This design was run with modified .lib files in place of the original ASAP7 PDK's. Gate delays, capacitances and power were changed (see the excerpt below), so these are not the results of the original ASAP7. The PDK's .lef, .gds and wire RC files are unchanged.

File: src/rtl/uart_stream_xcvr.sv
// uart_stream_xcvr: configurable full-duplex UART with buffered RX stream
// and ready/valid handshakes on both directions.
module uart_stream_xcvr #(
  parameter int CLKS_PER_BIT  = 32,
  parameter int DATA_BITS     = 8,
  parameter int PARITY        = 0,
  parameter int STOP_BITS     = 1,
  parameter int RX_FIFO_DEPTH = 16
) (
  input  logic                             clk,
  input  logic                             rstN,
  input  logic                             rx,
  output logic                             tx,
  output logic [DATA_BITS-1:0]             rx_data,
  output logic [1:0]                       rx_err,
  output logic                             rx_valid,
  input  logic                             rx_ready,
  output logic [$clog2(RX_FIFO_DEPTH):0]   rx_count,
  output logic                             rx_overrun,
  input  logic                             clr_overrun,
  input  logic [DATA_BITS-1:0]             tx_data,
  input  logic                             tx_valid,
  output logic                             tx_ready,
  output logic                             tx_busy
);

  localparam int AW = $clog2(RX_FIFO_DEPTH);
  localparam int CW = $clog2(STOP_BITS * CLKS_PER_BIT) + 1;
  localparam int BW = $clog2(DATA_BITS) + 1;
  localparam logic [CW-1:0] HALF  = CW'(CLKS_PER_BIT / 2 - 1);
  localparam logic [CW-1:0] BITN  = CW'(CLKS_PER_BIT - 1);
  localparam logic [CW-1:0] STOPN = CW'(STOP_BITS * CLKS_PER_BIT - 1);
  localparam logic [BW-1:0] LAST  = BW'(DATA_BITS - 1);
  localparam logic [AW:0]   FULLN = (AW+1)'(RX_FIFO_DEPTH);
  localparam bit   HAS_PAR = (PARITY != 0);
  localparam logic ODD     = (PARITY == 2);

  // Reset asserts asynchronously but releases on a clock edge.
  logic [1:0] rst_q;
  logic       rst_n;

  always_ff @(posedge clk or negedge rstN) begin
    if (!rstN) rst_q <= '0;
    else       rst_q <= {rst_q[0], 1'b1};
  end

  assign rst_n = rst_q[1];

  logic rx_m, rx_s;

  always_ff @(posedge clk or negedge rst_n) begin
    if (!rst_n) begin
      rx_m <= 1'b1;
      rx_s <= 1'b1;
    end else begin
      rx_m <= rx;
      rx_s <= rx_m;
    end
  end

  typedef enum logic [2:0] {
    R_IDLE, R_START, R_DATA, R_PAR, R_STOP, R_WAIT
  } rx_state_t;

  rx_state_t            rs, rs_n;
  logic [CW-1:0]        rcnt, rcnt_n;
  logic [BW-1:0]        rbit, rbit_n;
  logic [DATA_BITS-1:0] rsh, rsh_n;
  logic                 rpe, rpe_n;
  logic                 push;
  logic [1:0]           push_err;

  always_ff @(posedge clk or negedge rst_n) begin
    if (!rst_n) begin
      rs   <= R_IDLE;
      rcnt <= '0;
      rbit <= '0;
      rsh  <= '0;
      rpe  <= 1'b0;
    end else begin
      rs   <= rs_n;
      rcnt <= rcnt_n;
      rbit <= rbit_n;
      rsh  <= rsh_n;
      rpe  <= rpe_n;
    end
  end

  always_comb begin
    rs_n     = rs;
    rcnt_n   = rcnt + CW'(1);
    rbit_n   = rbit;
    rsh_n    = rsh;
    rpe_n    = rpe;
    push     = 1'b0;
    push_err = {rpe, ~rx_s};
    unique case (rs)
      R_IDLE: begin
        rcnt_n = '0;
        rbit_n = '0;
        rpe_n  = 1'b0;
        if (!rx_s) rs_n = R_START;
      end
      R_START: if (rcnt == HALF) begin
        rcnt_n = '0;
        rs_n   = rx_s ? R_IDLE : R_DATA;
      end
      R_DATA: if (rcnt == BITN) begin
        rcnt_n = '0;
        rsh_n  = {rx_s, rsh[DATA_BITS-1:1]};
        rbit_n = rbit + BW'(1);
        if (rbit == LAST) rs_n = HAS_PAR ? R_PAR : R_STOP;
      end
      R_PAR: if (rcnt == BITN) begin
        rcnt_n = '0;
        rpe_n  = ((^rsh) ^ rx_s) != ODD;
        rs_n   = R_STOP;
      end
      R_STOP: if (rcnt == BITN) begin
        rcnt_n = '0;
        push   = 1'b1;
        rs_n   = rx_s ? R_IDLE : R_WAIT;
      end
      R_WAIT: begin
        rcnt_n = '0;
        if (rx_s) rs_n = R_IDLE;
      end
      default: rs_n = R_IDLE;
    endcase
  end

  logic [DATA_BITS+1:0] mem [RX_FIFO_DEPTH];
  logic [AW-1:0]        wp, rp;
  logic [AW:0]          cnt;
  logic                 full, pop, wr;

  assign full = (cnt == FULLN);
  assign pop  = rx_valid && rx_ready;
  assign wr   = push && (!full || pop);

  always_ff @(posedge clk) begin
    if (wr) mem[wp] <= {push_err, rsh};
  end

  always_ff @(posedge clk or negedge rst_n) begin
    if (!rst_n) begin
      wp         <= '0;
      rp         <= '0;
      cnt        <= '0;
      rx_overrun <= 1'b0;
    end else begin
      if (wr)  wp <= wp + AW'(1);
      if (pop) rp <= rp + AW'(1);
      if (wr && !pop)      cnt <= cnt + (AW+1)'(1);
      else if (!wr && pop) cnt <= cnt - (AW+1)'(1);
      if (push && full && !pop) rx_overrun <= 1'b1;
      else if (clr_overrun)     rx_overrun <= 1'b0;
    end
  end

  assign rx_valid = (cnt != '0);
  assign rx_count = cnt;
  assign rx_data  = rx_valid ? mem[rp][DATA_BITS-1:0] : '0;
  assign rx_err   = rx_valid ? mem[rp][DATA_BITS+1:DATA_BITS] : '0;

  typedef enum logic [2:0] {
    T_IDLE, T_START, T_DATA, T_PAR, T_STOP
  } tx_state_t;

  tx_state_t            ts, ts_n;
  logic [CW-1:0]        tcnt, tcnt_n;
  logic [BW-1:0]        tbit, tbit_n;
  logic [DATA_BITS-1:0] tsh, tsh_n;
  logic                 tpar, tpar_n;
  logic                 tx_q, tx_n;

  always_ff @(posedge clk or negedge rst_n) begin
    if (!rst_n) begin
      ts   <= T_IDLE;
      tcnt <= '0;
      tbit <= '0;
      tsh  <= '0;
      tpar <= 1'b0;
      tx_q <= 1'b1;
    end else begin
      ts   <= ts_n;
      tcnt <= tcnt_n;
      tbit <= tbit_n;
      tsh  <= tsh_n;
      tpar <= tpar_n;
      tx_q <= tx_n;
    end
  end

  // tx_n is the line level for the next cycle, so tx stays a flop output.
  always_comb begin
    ts_n   = ts;
    tcnt_n = tcnt + CW'(1);
    tbit_n = tbit;
    tsh_n  = tsh;
    tpar_n = tpar;
    tx_n   = tx_q;
    unique case (ts)
      T_IDLE: begin
        tcnt_n = '0;
        tbit_n = '0;
        tx_n   = 1'b1;
        if (tx_valid) begin
          ts_n   = T_START;
          tsh_n  = tx_data;
          tpar_n = (^tx_data) ^ ODD;
          tx_n   = 1'b0;
        end
      end
      T_START: if (tcnt == BITN) begin
        tcnt_n = '0;
        ts_n   = T_DATA;
        tx_n   = tsh[0];
      end
      T_DATA: if (tcnt == BITN) begin
        tcnt_n = '0;
        tbit_n = tbit + BW'(1);
        tsh_n  = tsh >> 1;
        if (tbit == LAST) begin
          ts_n = HAS_PAR ? T_PAR : T_STOP;
          tx_n = HAS_PAR ? tpar : 1'b1;
        end else begin
          tx_n = tsh[1];
        end
      end
      T_PAR: if (tcnt == BITN) begin
        tcnt_n = '0;
        ts_n   = T_STOP;
        tx_n   = 1'b1;
      end
      T_STOP: if (tcnt == STOPN) begin
        tcnt_n = '0;
        ts_n   = T_IDLE;
        tx_n   = 1'b1;
      end
      default: ts_n = T_IDLE;
    endcase
  end

  assign tx       = tx_q;
  assign tx_ready = (ts == T_IDLE);
  assign tx_busy  = (ts != T_IDLE);

endmodule

File: config.mk
export PLATFORM = asap7
export DESIGN_NAME = uart_stream_xcvr
export DESIGN_NICKNAME = d
export VERILOG_FILES = /design/src/rtl/uart_stream_xcvr.sv
export SDC_FILE = /design/constraint.sdc
export NUM_CORES = 1
export LEC_CHECK = 0
export BC_NLDM_LIB_FILES = /design/modified/asap7sc7p5t_AO_RVT_FF_nldm_211120.lib /design/modified/asap7sc7p5t_INVBUF_RVT_FF_nldm_220122.lib /design/modified/asap7sc7p5t_OA_RVT_FF_nldm_211120.lib /design/modified/asap7sc7p5t_SIMPLE_RVT_FF_nldm_211120.lib /design/modified/asap7sc7p5t_SEQ_RVT_FF_nldm_220123.lib
export BUFFER_PORTS_ARGS = -buffer_cell BUFx2_ASAP7_75t_R
export CAP_MARGIN = 0
export CORE_ASPECT_RATIO = 0.8
export CORE_MARGIN = 2
export CORE_UTILIZATION = 60
export CORNER = BC
export CTS_CLUSTER_SIZE = 30
export DETAILED_ROUTE_END_ITERATION = 10
export PLACE_DENSITY = 0.79
export SYNTH_ARGS = -nofsm -noshare
export SYNTH_HDL_FRONTEND = slang
export SYNTH_SLANG_ARGS = --single-unit
File: constraint.sdc
# times in ps, capacitances in fF
create_clock -name clk -period 820 [get_ports clk]
set_clock_uncertainty 20 [all_clocks]
set_input_delay 82 -clock clk [delete_from_list [all_inputs] [get_ports clk]]
set_output_delay 82 -clock clk [all_outputs]
set_load 10 [all_outputs]
File: asap7_excerpts/config.mk
# Excerpt of asap7/config.mk
# The design's config.mk overrides what is set with ?=.
export DONT_USE_CELLS          = *x1p*_ASAP7* *xp*_ASAP7*
export DONT_USE_CELLS          += SDF* ICG*
export IO_PLACER_H             ?= M4
export IO_PLACER_V             ?= M5
export MIN_ROUTING_LAYER       ?= M2
export MIN_CLK_ROUTING_LAYER   ?= M4
export MAX_ROUTING_LAYER       ?= M7
File: asap7_excerpts/tech.lef
# Excerpt of asap7/lef/asap7_tech_1x_201209.lef
LAYER M1
  TYPE ROUTING ;
  DIRECTION VERTICAL ;
  PITCH 0.036 ;
  WIDTH 0.018 ;
END M1
LAYER M2
  TYPE ROUTING ;
  DIRECTION HORIZONTAL ;
  WIDTH 0.018 ;
  PITCH 0.045 0.036 ;
END M2
LAYER M3
  TYPE ROUTING ;
  DIRECTION VERTICAL ;
  PITCH 0.036 ;
  WIDTH 0.018 ;
END M3
LAYER M4
  TYPE ROUTING ;
  DIRECTION HORIZONTAL ;
  PITCH 0.048 ;
  WIDTH 0.024 ;
END M4
LAYER M5
  TYPE ROUTING ;
  DIRECTION VERTICAL ;
  PITCH 0.048 ;
  WIDTH 0.024 ;
END M5
LAYER M6
  TYPE ROUTING ;
  DIRECTION HORIZONTAL ;
  PITCH 0.064 ;
  WIDTH 0.032 ;
END M6
LAYER M7
  TYPE ROUTING ;
  DIRECTION VERTICAL ;
  PITCH 0.064 ;
  WIDTH 0.032 ;
  TYPE ROUTING ;
  DIRECTION VERTICAL ;
END M7
# Excerpt of asap7/lef/asap7sc7p5t_28_R_1x_220121a.lef
SITE asap7sc7p5t
  CLASS CORE ;
  SIZE 0.054 BY 0.270 ;
END asap7sc7p5t
File: asap7_excerpts/setRC.tcl
# Excerpt of asap7/setRC.tcl
# Resistance in kohm and capacitance in fF, per um of wire. Final timing uses extracted values instead.
set_layer_rc -layer M2 -resistance 4.62311E-02 -capacitance 1.84542E-01
set_layer_rc -layer M3 -resistance 3.63251E-02 -capacitance 1.53955E-01
set_layer_rc -layer M4 -resistance 2.03083E-02 -capacitance 1.89434E-01
set_layer_rc -layer M5 -resistance 1.93005E-02 -capacitance 1.71593E-01
set_layer_rc -layer M6 -resistance 1.18619E-02 -capacitance 1.76146E-01
set_layer_rc -layer M7 -resistance 1.25311E-02 -capacitance 1.47030E-01
set_wire_rc -signal -resistance 3.23151E-02 -capacitance 1.73323E-01
set_wire_rc -clock -resistance 5.13971E-02 -capacitance 1.44549E-01
File: asap7_excerpts/modified/cells.lib
/* modified .lib (not the original values) */
/* Excerpt of the modified library that the flow read. Cells: for some kinds of gate, the type with
   the most total area after synthesis (run 1). Some cells of the worst setup path after layout (run
   1) are included. Some of that path's arcs have their delay table, with only the index points near
   the path's slews and loads. Of an arc's conditions, only those that set its delay on the path are
   kept. The other tables are samples, cut to their first index points. Units and nominal
   conditions, the same in each file, are given once. Other cells, attributes and tables are
   omitted. */
/* /design/modified/asap7sc7p5t_AO_RVT_FF_nldm_211120.lib (modified) */
library (asap7sc7p5t_AO_RVT_FF_nldm_211120) {
  delay_model : table_lookup;
  capacitive_load_unit (1,ff);
  leakage_power_unit : "1pW";
  time_unit : "1ps";
  voltage_unit : "1V";
  nom_voltage : 0.77;
  lu_table_template (delay_template_7x7_x1) {
    variable_1 : input_net_transition;
    variable_2 : total_output_net_capacitance;
  }
  power_lut_template (power_template_7x7_x1) {
    variable_1 : input_transition_time;
    variable_2 : total_output_net_capacitance;
  }
  cell (AOI21x1_ASAP7_75t_R) {
    area : 0.11664;
    leakage_power () {
      value : 186.631;
    }
    pin (Y) {
      direction : output;
      function : "(!A1 * !B) + (!A2 * !B)";
      max_capacitance : 23.04;
      timing () {
        related_pin : "A1";
        timing_sense : negative_unate;
        timing_type : combinational;
        cell_rise (delay_template_7x7_x1) {
          index_1 ("5, 10, 20");
          index_2 ("0.36, 0.72, 1.44");
          values ( \
            "5.72941, 6.7242, 8.6196", \
            "6.63202, 7.73791, 9.66614", \
            "7.86692, 9.1403, 11.4137" \
          );
        }
      }
      internal_power () {
        related_pin : "B";
        when : "(!A1 * !A2)";
        rise_power (power_template_7x7_x1) {
          index_1 ("5, 10, 20");
          index_2 ("0.36, 0.72, 1.44");
          values ( \
            "0.298816, 0.303215, 0.307788", \
            "0.293787, 0.296228, 0.300534", \
            "0.297693, 0.298566, 0.300133" \
          );
        }
      }
    }
    pin (A1) {
      direction : input;
      capacitance : 1.62412;
      rise_capacitance : 1.6025;
      fall_capacitance : 1.62412;
    }
    pin (A2) {
      direction : input;
      capacitance : 1.4276;
      rise_capacitance : 1.42638;
      fall_capacitance : 1.4276;
    }
    pin (B) {
      direction : input;
      capacitance : 1.62652;
      rise_capacitance : 1.62652;
      fall_capacitance : 1.62326;
    }
  }
}
/* /design/modified/asap7sc7p5t_INVBUF_RVT_FF_nldm_220122.lib (modified) */
library (asap7sc7p5t_INVBUF_RVT_FF_nldm_211120) {
  lu_table_template (delay_template_7x7_x1) {
    variable_1 : input_net_transition;
    variable_2 : total_output_net_capacitance;
  }
  cell (BUFx2_ASAP7_75t_R) {
    area : 0.0729;
    leakage_power () {
      value : 95.6765;
    }
    pin (Y) {
      direction : output;
      function : "A";
      max_capacitance : 92.16;
      timing () {
        related_pin : "A";
        timing_sense : positive_unate;
        timing_type : combinational;
        cell_rise (delay_template_7x7_x1) {
          index_1 ("20, 40");
          index_2 ("5.76, 11.52");
          values ( \
            "31.7161, 42.1887", \
            "36.8424, 47.415" \
          );
        }
      }
    }
    pin (A) {
      direction : input;
      capacitance : 0.732843;
      rise_capacitance : 0.732843;
      fall_capacitance : 0.732417;
    }
  }
  cell (INVx1_ASAP7_75t_R) {
    area : 0.04374;
    leakage_power () {
      value : 57.7307;
    }
    pin (Y) {
      direction : output;
      function : "!A";
      max_capacitance : 46.08;
      timing () {
        related_pin : "A";
        timing_sense : negative_unate;
        timing_type : combinational;
        cell_fall (delay_template_7x7_x1) {
          index_1 ("40, 80, 160, 320");
          index_2 ("11.52, 23.04");
          values ( \
            "53.179, 87.7133", \
            "68.9455, 104.152", \
            "90.2699, 136.046", \
            "117.719, 178.256" \
          );
        }
      }
    }
    pin (A) {
      direction : input;
      capacitance : 0.69739;
      rise_capacitance : 0.697352;
      fall_capacitance : 0.69739;
    }
  }
}
/* /design/modified/asap7sc7p5t_OA_RVT_FF_nldm_211120.lib (modified) */
library (asap7sc7p5t_OA_RVT_FF_nldm_211120) {
  lu_table_template (delay_template_7x7_x1) {
    variable_1 : input_net_transition;
    variable_2 : total_output_net_capacitance;
  }
  cell (OA211x2_ASAP7_75t_R) {
    area : 0.11664;
    leakage_power () {
      value : 123.054;
    }
    pin (Y) {
      direction : output;
      function : "(A1 * B * C) + (A2 * B * C)";
      max_capacitance : 92.16;
    }
    pin (A1) {
      direction : input;
      capacitance : 0.600694;
      rise_capacitance : 0.595669;
      fall_capacitance : 0.600694;
    }
    pin (A2) {
      direction : input;
      capacitance : 0.633165;
      rise_capacitance : 0.632774;
      fall_capacitance : 0.633165;
    }
    pin (B) {
      direction : input;
      capacitance : 0.485089;
      rise_capacitance : 0.485089;
      fall_capacitance : 0.477623;
    }
    pin (C) {
      direction : input;
      capacitance : 0.49646;
      rise_capacitance : 0.49646;
      fall_capacitance : 0.487448;
    }
  }
  cell (OA33x2_ASAP7_75t_R) {
    area : 0.1458;
    pin (Y) {
      direction : output;
      function : "(A1 * B1) + (A1 * B2) + (A1 * B3) + (A2 * B1) + (A2 * B2) + (A2 * B3) + (A3 * B1) + (A3 * B2) + (A3 * B3)";
      max_capacitance : 92.16;
      timing () {
        related_pin : "B3";
        timing_sense : positive_unate;
        timing_type : combinational;
        when : "(A1 * !A2 * !A3 * !B1 * !B2)";
        cell_rise (delay_template_7x7_x1) {
          index_1 ("20, 40, 80, 160");
          index_2 ("1.44, 2.88");
          values ( \
            "20.7304, 23.1489", \
            "24.9176, 27.4076", \
            "30.4276, 32.9494", \
            "37.1557, 39.85" \
          );
        }
      }
    }
    pin (A1) {
      direction : input;
      capacitance : 0.642169;
      rise_capacitance : 0.641163;
      fall_capacitance : 0.642169;
    }
    pin (A2) {
      direction : input;
      capacitance : 0.609842;
      rise_capacitance : 0.608438;
      fall_capacitance : 0.609842;
    }
    pin (A3) {
      direction : input;
      capacitance : 0.681032;
      rise_capacitance : 0.681032;
      fall_capacitance : 0.673058;
    }
    pin (B1) {
      direction : input;
      capacitance : 0.680249;
      rise_capacitance : 0.671854;
      fall_capacitance : 0.680249;
    }
    pin (B2) {
      direction : input;
      capacitance : 0.658687;
      rise_capacitance : 0.650224;
      fall_capacitance : 0.658687;
    }
    pin (B3) {
      direction : input;
      capacitance : 0.720261;
      rise_capacitance : 0.720261;
      fall_capacitance : 0.719915;
    }
  }
}
/* /design/modified/asap7sc7p5t_SIMPLE_RVT_FF_nldm_211120.lib (modified) */
library (asap7sc7p5t_SIMPLE_RVT_FF_nldm_250407) {
  lu_table_template (delay_template_7x7) {
    variable_1 : input_net_transition;
    variable_2 : total_output_net_capacitance;
  }
  power_lut_template (power_template_7x7) {
    variable_1 : input_transition_time;
    variable_2 : total_output_net_capacitance;
  }
  cell (AND2x2_ASAP7_75t_R) {
    area : 0.08748;
    cell_leakage_power : 103.27;
    leakage_power () {
      value : 103.27;
    }
    pin (Y) {
      direction : output;
      function : "(A * B)";
      max_capacitance : 92.16;
      internal_power () {
        related_pin : "B";
        rise_power (power_template_7x7) {
          index_1 ("5, 10");
          index_2 ("1.44, 2.88");
          values ( \
            "0.323385, 0.334184", \
            "0.318496, 0.327935" \
          );
        }
      }
    }
    pin (A) {
      direction : input;
      capacitance : 0.582493;
      rise_capacitance : 0.582493;
      fall_capacitance : 0.570863;
    }
    pin (B) {
      direction : input;
      capacitance : 0.594321;
      rise_capacitance : 0.593423;
      fall_capacitance : 0.594321;
    }
  }
  cell (AND4x1_ASAP7_75t_R) {
    area : 0.10206;
    pin (Y) {
      direction : output;
      function : "(A * B * C * D)";
      max_capacitance : 46.08;
      timing () {
        related_pin : "B";
        timing_sense : positive_unate;
        timing_type : combinational;
        cell_rise (delay_template_7x7) {
          index_1 ("5, 10, 20");
          index_2 ("1.44, 2.88");
          values ( \
            "30.1968, 36.482", \
            "31.3742, 37.6557", \
            "33.9254, 40.2074" \
          );
        }
      }
    }
    pin (A) {
      direction : input;
      capacitance : 0.677318;
      rise_capacitance : 0.67608;
      fall_capacitance : 0.677318;
    }
    pin (B) {
      direction : input;
      capacitance : 0.632275;
      rise_capacitance : 0.632275;
      fall_capacitance : 0.621415;
    }
    pin (C) {
      direction : input;
      capacitance : 0.630474;
      rise_capacitance : 0.630474;
      fall_capacitance : 0.618651;
    }
    pin (D) {
      direction : input;
      capacitance : 0.648958;
      rise_capacitance : 0.648958;
      fall_capacitance : 0.636383;
    }
  }
  cell (FAx1_ASAP7_75t_R) {
    area : 0.20412;
    cell_leakage_power : 260.32;
    leakage_power () {
      value : 260.32;
    }
    pin (CON) {
      direction : output;
      function : "(!A * !B) + (!A * !CI) + (!B * !CI)";
      max_capacitance : 46.08;
      timing () {
        related_pin : "A";
        timing_sense : negative_unate;
        timing_type : combinational;
        cell_rise (delay_template_7x7) {
          index_1 ("5, 10, 20");
          index_2 ("0.72, 1.44, 2.88");
          values ( \
            "10.956, 13.9043, 19.7361", \
            "12.0123, 14.9705, 20.8197", \
            "13.9447, 16.9028, 22.7666" \
          );
        }
      }
    }
    pin (SN) {
      direction : output;
      function : "(A * B * !CI) + (A * !B * CI) + (!A * B * CI) + (!A * !B * !CI)";
      max_capacitance : 46.08;
    }
    pin (A) {
      direction : input;
      capacitance : 2.04328;
      rise_capacitance : 2.04328;
      fall_capacitance : 2.0414;
    }
    pin (B) {
      direction : input;
      capacitance : 2.24198;
      rise_capacitance : 2.23871;
      fall_capacitance : 2.24198;
    }
    pin (CI) {
      direction : input;
      capacitance : 1.65129;
      rise_capacitance : 1.64904;
      fall_capacitance : 1.65129;
    }
  }
  cell (NAND2x1_ASAP7_75t_R) {
    area : 0.08748;
    cell_leakage_power : 108.074;
    leakage_power () {
      value : 108.074;
    }
    pin (Y) {
      direction : output;
      function : "(!A) + (!B)";
      max_capacitance : 46.08;
      timing () {
        related_pin : "A";
        timing_sense : negative_unate;
        timing_type : combinational;
        cell_rise (delay_template_7x7) {
          index_1 ("5, 10");
          index_2 ("0.72, 1.44");
          values ( \
            "5.73866, 7.22033", \
            "6.95155, 8.44207" \
          );
        }
      }
    }
    pin (A) {
      direction : input;
      capacitance : 1.19767;
      rise_capacitance : 1.19767;
      fall_capacitance : 1.16029;
    }
    pin (B) {
      direction : input;
      capacitance : 1.19941;
      rise_capacitance : 1.19762;
      fall_capacitance : 1.19941;
    }
  }
  cell (NOR2x1_ASAP7_75t_R) {
    area : 0.08748;
    cell_leakage_power : 86.6998;
    leakage_power () {
      value : 86.6998;
    }
    pin (Y) {
      direction : output;
      function : "(!A * !B)";
      max_capacitance : 46.08;
      timing () {
        related_pin : "A";
        timing_sense : negative_unate;
        timing_type : combinational;
        cell_rise (delay_template_7x7) {
          index_1 ("5, 10");
          index_2 ("0.72, 1.44, 2.88");
          values ( \
            "5.07968, 6.49394, 9.26006", \
            "5.9921, 7.4515, 10.2315" \
          );
        }
      }
    }
    pin (A) {
      direction : input;
      capacitance : 1.56879;
      rise_capacitance : 1.51596;
      fall_capacitance : 1.56879;
    }
    pin (B) {
      direction : input;
      capacitance : 1.59003;
      rise_capacitance : 1.59003;
      fall_capacitance : 1.58721;
    }
  }
  cell (OR4x1_ASAP7_75t_R) {
    area : 0.10206;
    cell_leakage_power : 133.849;
    leakage_power () {
      value : 133.849;
    }
    pin (Y) {
      direction : output;
      function : "(A) + (B) + (C) + (D)";
      max_capacitance : 46.08;
      timing () {
        related_pin : "A";
        timing_sense : positive_unate;
        timing_type : combinational;
        cell_rise (delay_template_7x7) {
          index_1 ("5, 10");
          index_2 ("0.72, 1.44");
          values ( \
            "9.06219, 10.9333", \
            "10.357, 12.2304" \
          );
        }
      }
    }
    pin (A) {
      direction : input;
      capacitance : 0.768608;
      rise_capacitance : 0.768608;
      fall_capacitance : 0.766795;
    }
    pin (B) {
      direction : input;
      capacitance : 0.717965;
      rise_capacitance : 0.704508;
      fall_capacitance : 0.717965;
    }
    pin (C) {
      direction : input;
      capacitance : 0.716431;
      rise_capacitance : 0.701609;
      fall_capacitance : 0.716431;
    }
    pin (D) {
      direction : input;
      capacitance : 0.737618;
      rise_capacitance : 0.721504;
      fall_capacitance : 0.737618;
    }
  }
  cell (TIEHIx1_ASAP7_75t_R) {
    area : 0.04374;
    cell_leakage_power : 1.77293;
    leakage_power () {
      value : 1.77293;
    }
    pin (H) {
      direction : output;
      function : "1";
    }
  }
  cell (XNOR2x2_ASAP7_75t_R) {
    area : 0.16038;
    cell_leakage_power : 180.607;
    leakage_power () {
      value : 180.607;
    }
    pin (Y) {
      direction : output;
      function : "(A * B) + (!A * !B)";
      max_capacitance : 92.16;
      timing () {
        related_pin : "A";
        timing_sense : non_unate;
        timing_type : combinational;
        cell_rise (delay_template_7x7) {
          index_1 ("5, 10");
          index_2 ("1.44, 2.88");
          values ( \
            "26.9559, 29.9035", \
            "28.4579, 31.4125" \
          );
        }
      }
    }
    pin (A) {
      direction : input;
      capacitance : 1.39609;
      rise_capacitance : 1.38782;
      fall_capacitance : 1.39609;
    }
    pin (B) {
      direction : input;
      capacitance : 1.3085;
      rise_capacitance : 1.3085;
      fall_capacitance : 1.1845;
    }
  }
}
/* /design/modified/asap7sc7p5t_SEQ_RVT_FF_nldm_220123.lib (modified) */
library (asap7sc7p5t_SEQ_RVT_FF_nldm_220123) {
  lu_table_template (delay_template_7x7) {
    variable_1 : input_net_transition;
    variable_2 : total_output_net_capacitance;
  }
  power_lut_template (passive_power_template_7x1) {
    variable_1 : input_transition_time;
  }
  cell (DFFASRHQNx1_ASAP7_75t_R) {
    area : 0.37908;
    pin (QN) {
      direction : output;
      function : "IQN";
      max_capacitance : 46.08;
      timing () {
        related_pin : "CLK";
        timing_sense : non_unate;
        timing_type : rising_edge;
        cell_rise (delay_template_7x7) {
          index_1 ("20, 40");
          index_2 ("5.76, 11.52");
          values ( \
            "76.4795, 97.4267", \
            "81.4676, 102.406" \
          );
        }
      }
    }
    pin (CLK) {
      direction : input;
      capacitance : 0.719507;
      rise_capacitance : 0.719507;
      fall_capacitance : 0.71923;
    }
    pin (D) {
      direction : input;
      capacitance : 0.891503;
      rise_capacitance : 0.891503;
      fall_capacitance : 0.887331;
    }
    pin (RESETN) {
      direction : input;
      capacitance : 1.14816;
      rise_capacitance : 1.14816;
      fall_capacitance : 1.14443;
    }
    pin (SETN) {
      direction : input;
      capacitance : 1.66518;
      rise_capacitance : 1.66182;
      fall_capacitance : 1.66518;
    }
    ff (IQN,IQNN) {
      clear : "!SETN";
      clocked_on : "CLK";
      next_state : "!D";
      preset : "!RESETN";
    }
  }
  cell (DFFHQNx1_ASAP7_75t_R) {
    area : 0.2916;
    leakage_power () {
      value : 217.005;
    }
    pin (QN) {
      direction : output;
      function : "IQN";
      max_capacitance : 46.08;
    }
    pin (CLK) {
      direction : input;
      capacitance : 0.746474;
      rise_capacitance : 0.739952;
      fall_capacitance : 0.746474;
      internal_power () {
        when : "(!D * !QN)";
        fall_power (passive_power_template_7x1) {
          index_1 ("5, 10, 20");
          values ( \
            "0.445262, 0.441668, 0.438469" \
          );
        }
      }
    }
    pin (D) {
      direction : input;
      capacitance : 0.88853;
      rise_capacitance : 0.88853;
      fall_capacitance : 0.885536;
    }
    ff (IQN,IQNN) {
      clocked_on : "CLK";
      next_state : "!D";
    }
  }
}
Results with the modified .lib:
# Yosys cells after proc, flatten, opt, wreduce, memory -nomap -nowiden
# Memories as Yosys holds them, arrays and structs flattened.
# Cells that the tools add are included.
# totals
register_bits	62
ramBits	160
input_bits	14
output_inout_bits	20
elab_cells	137
mem_count	1
# op_classes
addsub	8
n_eq_ne	29
muxes	47
bitwise_logic	2
n_reduce_logical	33
# mem_list
name	depth	width	read_ports	rd_ports_with_merged_regs	write_ports	line	source
mem	16	10	1	0	1	132	logic [DATA_BITS+1:0] mem [RX_FIFO_DEPTH];
# op_table
op	n
two-way mux 3 bit	14
inequality test 2 bit, second input constant	13
two-way mux 8 bit	3
two-way mux 6 bit	3
case mux 3 bit (6 select lines)	1
case mux 6 bit (3 select lines)	1
adder 4 x 1 -> 4 bit, second input constant	4
case mux 4 bit (2 select lines)	2
case mux 8 bit (2 select lines)	1
case mux 3 bit (5 select lines)	1
adder 6 x 1 -> 6 bit, second input constant	2
equality test 3 x 2 -> 1 bit, second input constant	4
equality test 6 x 5 -> 1 bit, second input constant	2
two-way mux 1 bit	12
case mux 6 bit (2 select lines)	1
two-way mux 5 bit	2
nonzero test 2 bit	5
equality test 3 bit, second input constant	3
equality test 4 x 3 -> 1 bit, second input constant	2
two-way mux 4 bit	2
AND reduction 2 bit	4
XOR reduction 8 bit	1
AND reduction 7 bit	1
equality test 3 x 1 -> 1 bit, second input constant	2
other kinds (23)	33

# Depth between registers and ports, before layout
# Gate-level depths: netlist (run 1).
# depth
depth_word	8
mapped_depth	11

# Worst setup path after synthesis (run 1)
# OpenSTA, ideal clock, no wires.
# synth_timing
path_type	register to register
from	register rcnt[0]
to	register cnt[4], in the netlist rx_count[4]
setup_ps	19.0
t_arrival_ps	344.0
path_slack_ps	437.0
stages_incl_launch_ff	12
n_path_buf	2
synth_period_minus_slack_ps	383.0
path_cell_list	DFFASRHQNx1 > OR5x1 > OR5x1 > BUFx6f > BUFx6f > AOI21x1 > FAx1 > INVx1 > AND3x1 > AND4x1 > AO21x1 > XNOR2x2
# synth_via
elab_chain_cells	7
elab_cells_between_ends	9
# synth_lines
item	line	source
start, declared	66	logic [CW-1:0] rcnt, rcnt_n;
start signal, assigned	82	rcnt <= rcnt_n;
equality test 6 x 5 -> 1 bit *	119	R_STOP: if (rcnt == BITN) begin
two-way mux 1 bit *	119	
two-way mux 1 bit *	97	unique case (rs)
logical AND 1 bit *	139	assign wr = push && (!full || pop);
zero test 1 bit	155	else if (!wr && pop) cnt <= cnt - (AW+1)'(1);
logical AND 1 bit	155	
nonzero test 2 bit (no line)	-	
end signal, assigned	154	if (wr && !pop) cnt <= cnt + (AW+1)'(1);
end signal, assigned	155	
end, declared	134	logic [AW:0] cnt;
# Every way passes the cells marked *; elsewhere a longest branch is shown, timed or not.
# A chain may end at the register's enable or synchronous reset.

# Worst setup path after layout (run 1)
# layout_timing
from	register rp[3]
to	output port rx_data[3]
# layout_via
elab_chain_cells	2
# layout_lines
item	line	source
start, declared	133	logic [AW-1:0] wp, rp;
start signal, assigned	153	if (pop) rp <= rp + AW'(1);
memory read (16 x 10 bit)	-	
two-way mux 8 bit	163	assign rx_data = rx_valid ? mem[rp][DATA_BITS-1:0] : '0;
end, declared	14	output logic [DATA_BITS-1:0] rx_data,
# Every way passes these cells.

# Use of the excerpt's cells after synthesis (run 1)
# synth_cells_by_type
cell	n	total_area_um2
DFFHQNx1	160	46.656
DFFASRHQNx1	62	23.503
AOI21x1	156	18.196
AND2x2	163	14.259
NAND2x1	121	10.585
OA211x2	82	9.564
BUFx2	77	5.613
INVx1	126	5.511
OR4x1	45	4.593
XNOR2x2	16	2.566
NOR2x1	27	2.362
AND4x1	20	2.041
OA33x2	10	1.458
FAx1	2	0.408
TIEHIx1	1	0.044
types not in the excerpt (19)	175	19.144
all cells	1243	166.504

# Worst setup path after layout (run 1), arc by arc
# With extracted wires. A load is pins plus wire; the timer also models wire resistance, so a delay can differ from the table's value at that load.
# layout_launch
path_type	register to output
launch_clk_at_ps	106.4
# layout_path_arcs
cell	arc	edge_in_out	input_wire_delay_ps	input_slew_ps	fanout	output_load_fF	arc_delay_ps	out_arrival_ps
DFFASRHQNx1	CLK -> QN	rise -> rise	0.0	20.5	12	11.43	95.7	202.1
INVx1	A -> Y	rise -> fall	2.1	100.9	12	11.75	74.1	278.4
AND2x2	A -> Y	fall -> fall	0.7	102.7	1	0.73	44.6	323.6
INVx1	A -> Y	fall -> rise	0.0	13.5	10	8.70	37.6	361.2
OA33x2	B3 -> Y	rise -> rise	0.5	72.6	1	0.75	28.2	389.9
AND4x1	B -> Y	rise -> rise	0.1	7.8	1	1.56	31.3	421.3
BUFx2	A -> Y	rise -> rise	0.3	21.8	1	10.38	39.9	461.4
# layout_path_end
t_arrival_ps	462.7
required_ps	718.0
path_slack_ps	255.3

Results with the modified .lib:
==> results of run 1 <==
## timing repair
| action | 4_1_cts | 5_1_grt |
|---|---|---|
| endpoints found under the hold margin | 13 | 1 |
| hold buffers | 25 | 1 |
| gates resized for setup | 0 | 0 |
## sequential cells by signal (all words and copies together), names as in the netlist
name and cells:
rcnt 6, rs 3, rx_s 1, tx 1, wp 4, tcnt 6, rp 4, tbit 4
rpe 1, rbit 4, rx_overrun 1, rst_q 2, rsh 8, rx_count 5, tsh 8, mem 160
rx_m 1, ts 3
## synth_stat cells, drive strengths merged
library cell,count,area (um^2)
AND5,3,0.350
OR2,9,0.787
OA33,10,1.46
AND2,163,14.3
FA,2,0.408
INV,126,5.51
TIEHI,1,0.0437
OR5,2,0.233
BUF,105,9.51
AO22,3,0.394
XNOR2,16,2.57
OAI22,2,0.292
AO32,2,0.233
OAI21,9,1.05
NAND2,121,10.6
AO221,1,0.146
OR3,13,1.14
DFFHQN,160,46.7
XOR2,3,0.481
AO21,37,3.24
DFFASRHQN,62,23.5
OA21,24,2.45
OA211,82,9.56
AND3,37,4.17
OR4,45,4.59
AND4,20,2.04
AOI22,1,0.146
NOR2,28,2.51
AOI21,156,18.2
## critical path, cell delays in order, from the launching register on
cell	delay (ps)
DFFASRHQNx1_ASAP7_75t_R	96
INVx1_ASAP7_75t_R	74
AND2x2_ASAP7_75t_R	45
INVx1_ASAP7_75t_R	38
OA33x2_ASAP7_75t_R	28
AND4x1_ASAP7_75t_R	31
BUFx2_ASAP7_75t_R	40
## where the power goes
group / leakage [nW] / switching [mW] / internal, mW
Clock: 5.11 / 0.183 / 0.128
Combinational: 129 / 0.388 / 0.172
Sequential: 39.0 / 0.0644 / 0.268
## worst min-delay path by stage
| stage | startpoint | endpoint | slack, ps | cells past startpoint |
|---|---|---|---|---|
| global route | tx_data[7] | tsh[7] | 3 | 4 |
| floorplan | rst_q[0] | rst_q[1] | 22 | 1 |
| finish | tx_valid | ts[0] | 6 | 5 |
| CTS | rx | rx_m | 1 | 4 |
| global placement | rx_m | rx_s | 22 | 1 |
| detailed placement | rx_m | rx_s | 22 | 1 |
## per-stage QoR
step	area, um^2	util	std cells	setup WS (ps)	power, mW
detailed placement	167	0.617	1355	361	0.879
global route	175	0.648	1425	247	1.24
CTS	174	0.644	1422	263	1.19
global placement	167	0.617	1355	372	0.878
finish	175	0.648	1425	255	1.20
floorplan	169	-	1305	436	0.807
## cell families (layout without fill, tap and decap cells)
logic type      count (synthesis)  after routing  share of synthesized area
flops                         222            222                      0.421
other cells                     1             63                   0.000263
fa+ha+maj                       2              2                    0.00245
xor+xnor                       19             19                     0.0183
buf+inv                       231            243                     0.0902
compound gates                327            327                      0.223
simple gates                  441            441                      0.244
## per-layer routing
| layer | wire (um) | track usage | vias up |
|---|---|---|---|
| M7 | 0 | 0 | - |
| M3 | 1530 | 0.172 | 767 |
| M5 | 114 | 0.0199 | 0 |
| M2 | 1280 | 0.244 | 6127 |
| M6 | 0 | 0 | 0 |
| M4 | 473 | 0.0231 | 91 |
| M1 | - | - | 4207 |
## final cells by class
type                            instances  area (um^2)
Multi-Input combinational cell        789         81.3
Tap cell                              108         3.15
Fill cell                            1410         95.2
Tie cell                               63         2.76
Timing Repair Buffer                   75         6.46
Inverter                              126         5.53
Clock buffer                           33         5.12
Clock inverter                          9        0.423
Sequential cell                       222         70.2
==> impl_metrics.py, run 1 <==
metrics = {
    "yosys": {
        "synth.cell_area_um2": 167,
        "count_of_cell_types_in_the_netlist": 34,
        "seq_area_frac_synth": 0.421,
        "yosysWarningCount": 1,
        "synth_cells": 1243,
        "postSynthAreaPerCell_um2": 0.134,
        "synth_seq_cells": 222,
    },
    "drt": {
        "drtAntennaViolNets": 0,
        "wl_um": 3400,
        "viasPerCell": 7.85,
        "routedWlPerCell_um": 2.38,
        "drc": 0,
        "vias": 11200,
        "first_pass_iters": 4,
        "first_iter_violations": 378,
    },
    "placed_design": {
        "detailed_place_hpwl_um": 2270,
        "buffer_ports.inserted": 33,
        "gp_congestion": 0.629,
    },
    "layout": {
        "mostFrequentLayoutCell": "AND2x2_ASAP7_75t_R",
        "layout.cells.most_common_list": "AND2x2_ASAP7_75t_R, DFFHQNx1_ASAP7_75t_R, AOI21x1_ASAP7_75t_R, INVx1_ASAP7_75t_R, NAND2x1_ASAP7_75t_R",
        "layout-area-overhead-vs-synth_pct": 5.03,
        "drive_above_1_share": 0.323,
        "finalNetCount": 1318,
        "diodes": 0,
    },
    "cts": {
        "cts.reportedPaths.clkPinSlew_ps": 20,
        "max-clock-path-buffers": 3,
        "clock_tree.htree_level_count": 1,
        "worst_skew_pair.late_latency_ps": 107,
        "cts_buf_count": 25,
        "tritoncts": "built",
        "cts.repair_timing.setup_buffer_count": 0,
        "cts_root_buf": "BUFx4_ASAP7_75t_R",
        "cts_num_sinks": 222,
    },
    "critical_path": {
        "critPathKind": "flip-flop to output pin",
        "cp-end-kind": "output pin",
        "crit-reg2reg-launch": "rs[1]",
        "worstRegToRegCells": 9,
        "worstReg2RegEnd": "rx_count[4]",
        "critPathMaxFanout": 12,
        "endpoint": "rx_data[3]",
        "cp-startpoint": "rp[3]",
        "r2r_setup_slack_ps": 352,
        "worst-endpoint-required_ps": 718,
        "start_kind": "flip-flop",
        "endpoint_arrival_time_on_the_critical_path_ps": 463,
    },
    "timing": {
        "slew_violations": 0,
        "tns_ps": 0,
        "fin_crit_ps": 565,
        "setup-violations-final": 0,
        "rsz0062_at_grt": "false",
        "timing.slew.headroom": 0.354,
        "timing_hold_violations_final": 0,
        "final_min_period_over_clock_period": 0.689,
        "worst_hold_slack_across_all_endpoints_ps": 5.79,
        "worstMarginPinSlew_ps": 207,
        "fmax_mhz": 1770,
    },
    "floorplan": {
        "initial_core_util": 0.617,
        "placementRows": 54,
        "die_area_um2": 428,
        "core_region_area_um2": 270,
        "floorplan.die.width_um": 22.6,
        "dieHeight_um": 18.9,
        "total_i_o_pin_count": 34,
    },
    "grt": {
        "first_global_vias": 9498,
        "grt_pass1_wl_um": 5220,
        "grtUsageTotal": 0.0935,
        "globalRoute.totalOverflow": 0,
        "grt_max_degree": 121,
    },
    "power_and_ir_drop": {
        "worst_ir_drop_vdd_mv": 2.68,
        "power_density_of_the_placed_cells_nw_per_um2": 6880,
        "power_leakage_nw": 173,
    },
    "job": {
        "drv_cap": 0,
    },
    "outcome": {
        "outcome": "completed",
    },
    "min_path": {
        "hold_path_class": "input pin to flip-flop",
    },
}
Power figures use the tool's default switching activity.
==> inputs of run 2 (changes only) <==
CORE_UTILIZATION = 57   (was 60)
clock period = 460 ps   (was 820 ps; I/O delays follow)
Results with the modified .lib:
==> impl_metrics.py, run 2 (synthesis results as in run 1) <==
metrics = {
    "grt": {
        "grtUsageTotal": 0.0892,
        "grt_max_degree": 42,
        "globalRoute.busiestLayer": "M2",
        "grtUsagem4": 0.0215,
        "first_global_vias": 10100,
        "use_m2": 0.229,
        "globalRoute.totalOverflow": 0,
        "global_route.usage.m3": 0.169,
        "grt_pass1_wl_um": 5220,
    },
    "floorplan": {
        "initial_core_util": 0.579,
        "core_region_area_um2": 287,
        "floorplan.die.width_um": 23.1,
        "total_i_o_pin_count": 34,
        "die_area_um2": 446,
        "placementRows": 56,
        "dieHeight_um": 19.3,
    },
    "layout": {
        "mostFrequentLayoutCell": "AND2x2_ASAP7_75t_R",
        "drive_above_1_share": 0.350,
        "largest_reg_flops": 160,
        "diodes": 0,
        "finalNetCount": 1359,
        "layout.cells.most_common_list": "AND2x2_ASAP7_75t_R, DFFHQNx1_ASAP7_75t_R, AOI21x1_ASAP7_75t_R, INVx1_ASAP7_75t_R, NAND2x1_ASAP7_75t_R",
        "layout-area-overhead-vs-synth_pct": 7.28,
        "top_regs": "mem: 160 flops, rsh: 8 flops, tsh: 8 flops",
        "top_register": "mem",
    },
    "min_path": {
        "hold_path_class": "input pin to async pin",
    },
    "critical_path": {
        "cp-end-kind": "output pin",
        "worstRegToRegCells": 9,
        "cpMaxStageDelayCell": "DFFASRHQNx1_ASAP7_75t_R",
        "endpoint_arrival_time_on_the_critical_path_ps": 371,
        "critPathKind": "flip-flop to output pin",
        "worstPathCellList": "AND5x1 > INVx1 > BUFx3 > AND4x1 > BUFx2",
        "start_kind": "flip-flop",
        "critPathMaxStageDelay_ps": 79,
        "worst-endpoint-required_ps": 394,
        "critPathMaxFanout": 12,
    },
    "cts": {
        "cts_root_buf": "BUFx4_ASAP7_75t_R",
        "cts_buf_count": 25,
        "worst_skew_pair.late_latency_ps": 108,
        "tritoncts": "built",
        "cts_num_sinks": 222,
        "cts.reportedPaths.clkPinSlew_ps": 21,
        "clock_tree.htree_level_count": 1,
        "max-clock-path-buffers": 3,
    },
    "power_and_ir_drop": {
        "sequentialPowerShare": 0.255,
        "cellInternalPower_mw": 1.07,
        "net_switching_power_figure_mw": 1.14,
        "finalPower_mw": 2.21,
        "power_density_of_the_placed_cells_nw_per_um2": 12400,
        "clkPwrFrac": 0.272,
        "swShare": 0.515,
        "combPwrFrac": 0.473,
        "worst_ir_drop_vdd_mv": 4.27,
        "power_leakage_nw": 176,
    },
    "drt": {
        "drc": 0,
        "viasPerCell": 7.69,
        "vias": 11300,
        "drtAntennaViolNets": 0,
        "first_iter_violations": 273,
        "wl_um": 3310,
        "routedWlPerCell_um": 2.25,
        "first_pass_iters": 4,
    },
    "timing": {
        "fin_crit_ps": 437,
        "worstMarginPinSlew_ps": 148,
        "final.setup.worst_slack_ps": 22.8,
        "timing_hold_violations_final": 0,
        "slew_violations": 0,
        "final_min_period_over_clock_period": 0.950,
        "setup-violations-final": 0,
        "tns_ps": 0,
        "rsz0062_at_grt": "false",
        "timing.slew.headroom": 0.536,
        "worst_hold_slack_across_all_endpoints_ps": 5.00,
        "fmax_mhz": 2290,
    },
    "placed_design": {
        "dpl_worst_slack_ps": 77.5,
        "buffer_ports.inserted": 33,
        "detailed_place_hpwl_um": 2220,
        "gp_congestion": 0.613,
    },
    "job": {
        "drv_cap": 0,
    },
    "outcome": {
        "outcome": "completed",
    },
}
[run 2: repair_timing]
action,4_1_cts,5_1_grt
setup buffers,2,0
endpoints found under the hold margin,22,0
resized for setup,0,2
hold buffers,53,0
setup endpoints to repair,10,10
[run 2: metal layers]
layer / wire [um] / vias up
M4: 444 / 80
M6: 1 / 0
M2: 1270 / 6167
M1: - / 4290
M3: 1520 / 769
M5: 79 / 2
M7: 0 / -
[run 2: path summary, 6_finish.rpt]
kind | startpoint | endpoint | slack (ps)
worst max-delay path | rx_count[0] | rx_err[0] | 23
worst min-delay path | rstN | rst_q[0] | 5
worst max register to register | rcnt[0] | rx_count[4] | 70
worst min register to register | rst_q[0] | rst_q[1] | 24
max in group asynchronous | rst_q[1] | rp[0] | 254
min in group clk | rx_ready | rp[0] | 6
[run 2: worst max-delay path: cells and delay by family, from the launching register on]
kind / cells / cell delay [ps]
buf+inv: 3 / 95
flops: 1 / 79
simple gates: 2 / 83
[run 2: area by class of cell]
type	count	area (um^2)
repair buffers	116	9.36
tie cells	63	2.76
inverters	126	5.55
clock inverters	2	0.0875
flip-flops and latches	222	70.2
fillers	1457	109
well taps	112	3.27
clock buffers	41	6.15
multi-input cells	789	81.3
[run 2: through the flow]
| stage | std cells | cell area, um^2 | utilization |
|---|---|---|---|
| 5_1_grt | 1471 | 179 | 0.622 |
| 6_report | 1471 | 179 | 0.622 |
| 3_5_place_dp | 1373 | 168 | 0.585 |
| 2_1_floorplan | 1305 | 169 | - |
| 3_3_place_gp | 1373 | 168 | 0.585 |
| 4_1_cts | 1471 | 179 | 0.621 |
[run 2: power by group through the flow]
stage	combinational [mW]	clock [mW]	sequential (mW)
after CTS	1.04	0.604	0.562
after global routing	1.08	0.629	0.568
final	1.04	0.600	0.564
after global placement	0.993	0	0.589
after detailed placement	0.998	0	0.591
after floorplan	0.877	0	0.561
==> inputs of run 3 (changes only) <==
BUFFER_PORTS_ARGS = unset   (was -buffer_cell BUFx2_ASAP7_75t_R)
CAP_MARGIN = unset   (was 0)
CELL_PAD_IN_SITES_DETAIL_PLACEMENT = 0   (was unset)
CELL_PAD_IN_SITES_GLOBAL_PLACEMENT = 1   (was unset)
CORE_UTILIZATION = 47   (was 57)
DONT_BUFFER_PORTS = 1   (was unset)
PLACE_DENSITY = unset   (was 0.79)
PLACE_DENSITY_LB_ADDON = 0.1   (was unset)
Results with the modified .lib:
==> impl_metrics.py, run 3 (synthesis results as in run 1) <==
metrics = {
    "outcome": {
        "outcome": "completed",
    },
    "critical_path": {
        "crit_family": "buffers and inverters",
        "worstPathCellList": "BUFx6f > BUFx12f > NAND2x1 > OA211x2 > OA33x2 > AND4x2",
        "start_kind": "flip-flop",
        "endpoint_arrival_time_on_the_critical_path_ps": 386,
        "worst-path-buf-inv": 2,
        "critPathMaxFanout": 42,
        "critPathMaxStageDelay_ps": 59,
        "cp-end-kind": "output pin",
        "worst-endpoint-required_ps": 394,
        "critPathKind": "flip-flop to output pin",
        "cpMaxStageDelayCell": "DFFASRHQNx1_ASAP7_75t_R",
    },
    "power_and_ir_drop": {
        "worst_ir_drop_vdd_mv": 4.02,
        "power_density_of_the_placed_cells_nw_per_um2": 12700,
        "power_leakage_nw": 178,
    },
    "cts": {
        "cts.reportedPaths.clkPinSlew_ps": 21,
        "cts_root_buf": "BUFx4_ASAP7_75t_R",
        "tritoncts": "built",
        "cts_buf_count": 27,
        "worst_skew_pair.late_latency_ps": 111,
        "cts_num_sinks": 222,
        "clock_tree.htree_level_count": 1,
        "max-clock-path-buffers": 3,
    },
    "layout": {
        "mostFrequentLayoutCell": "AND2x2_ASAP7_75t_R",
        "top_register": "mem",
        "largest_reg_flops": 160,
        "drive_above_1_share": 0.357,
        "layout.cells.non_filler": 1484,
        "layout.cells.most_common_list": "AND2x2_ASAP7_75t_R, DFFHQNx1_ASAP7_75t_R, AOI21x1_ASAP7_75t_R, INVx1_ASAP7_75t_R, NAND2x1_ASAP7_75t_R",
        "top_regs": "mem: 160 flops, rsh: 8 flops, tsh: 8 flops",
        "layout-area-overhead-vs-synth_pct": 8.40,
        "finalNetCount": 1358,
        "diodes": 0,
    },
    "timing": {
        "worstMarginPinSlew_ps": 180,
        "slew_violations": 0,
        "final.setup.worst_slack_ps": 8.40,
        "tns_ps": 0,
        "rsz0062_at_grt": "false",
        "worst_hold_slack_across_all_endpoints_ps": 8.88,
        "fmax_mhz": 2210,
        "final_min_period_over_clock_period": 0.982,
        "timing_hold_violations_final": 0,
        "setup-violations-final": 0,
        "timing.slew.headroom": 0.437,
        "fin_crit_ps": 452,
    },
    "grt": {
        "grt_pass1_wl_um": 5570,
        "first_global_vias": 9732,
        "grt_max_degree": 48,
        "globalRoute.totalOverflow": 0,
        "grtUsageTotal": 0.0840,
    },
    "drt": {
        "viasPerCell": 7.56,
        "first_pass_iters": 4,
        "first_iter_violations": 316,
        "drtAntennaViolNets": 0,
        "routedWlPerCell_um": 2.49,
        "wl_um": 3700,
        "vias": 11200,
        "drc": 0,
    },
    "floorplan": {
        "dieHeight_um": 20.8,
        "placementRows": 61,
        "core_region_area_um2": 345,
        "floorplan.die.width_um": 25.0,
        "total_i_o_pin_count": 34,
        "initial_core_util": 0.483,
        "die_area_um2": 522,
    },
    "job": {
        "drv_cap": 0,
    },
    "placed_design": {
        "dp.cells": 1356,
        "dpl_worst_slack_ps": 80.1,
        "buffer_ports.inserted": 0,
        "detailed_place_hpwl_um": 2420,
        "gp_congestion": 0.579,
    },
    "min_path": {
        "hold_path_class": "input pin to flip-flop",
    },
}
-- run 3: cell types whose count changed in the layout (fill, tap and decap cells not counted), sizes merged --
cell     before  now
CKINVDC       0    1
BUF         157  158
INV         128  129
-- run 3: report_power, final --
group	leakage (nW)	internal, mW	total (mW)	switching [mW]
Sequential	39.0	0.477	0.565	0.0875
Combinational	133	0.334	1.07	0.738
Clock	6.73	0.293	0.650	0.357
-- run 3: worst register-to-register path, stage delays in order, from the launching register on --
cell	delay [ps]
DFFASRHQNx1_ASAP7_75t_R	78
OR5x1_ASAP7_75t_R	45
OR5x1_ASAP7_75t_R	58
AOI21x1_ASAP7_75t_R	34
FAx1_ASAP7_75t_R	25
INVx1_ASAP7_75t_R	14
AND3x1_ASAP7_75t_R	24
AND4x1_ASAP7_75t_R	30
AO21x1_ASAP7_75t_R	14
XNOR2x2_ASAP7_75t_R	28
-- run 3: per-layer routing --
metal | wire [um] | vias to the layer above | GRT usage
M1 | - | 4293 | -
M2 | 1610 | 6321 | 0.222
M3 | 1670 | 531 | 0.155
M4 | 322 | 77 | 0.0211
M5 | 94 | 0 | 0.0130
M6 | 0 | 0 | 0
M7 | 0 | - | 0
-- run 3: path summary, 6_finish.rpt --
check                      slack [ps]  startpoint           to  depth (start not counted)
max in group asynchronous         242    rst_q[1]           tx                          2
max reg2reg                        72     rcnt[0]  rx_count[4]                          9
min in group asynchronous          19        rstN     rst_q[0]                          8
min                                 9  tx_data[6]       tsh[6]                          7
max                                 8       rp[0]    rx_err[0]                          6
min reg2reg                        23    rst_q[0]     rst_q[1]                          1
-- run 3: what timing repair did --
action,in CTS,in global routing
setup buffers,1,4
hold endpoints to repair,25,0
endpoints found under the setup margin,10,10
hold buffers,74,0
cloned,0,0
pin swaps,0,2
gates resized for setup,7,14
-- run 3: area by class of cell --
class	count	area (um^2)
Tie cell	63	2.76
Fill cell	1868	165
Inverter	126	5.54
Clock buffer	45	6.66
Timing Repair Buffer	113	9.86
Multi-Input combinational cell	789	81.4
Clock inverter	4	0.569
Sequential cell	222	70.2
Tap cell	122	3.56
-- run 3: metrics by stage --
stage / total power, mW / cell area, um^2 / util
2_1_floorplan: 1.44 / 169 / -
3_3_place_gp: 1.58 / 167 / 0.483
3_5_place_dp: 1.58 / 167 / 0.483
4_1_cts: 2.27 / 180 / 0.520
5_1_grt: 2.37 / 180 / 0.523
6_report: 2.29 / 180 / 0.523
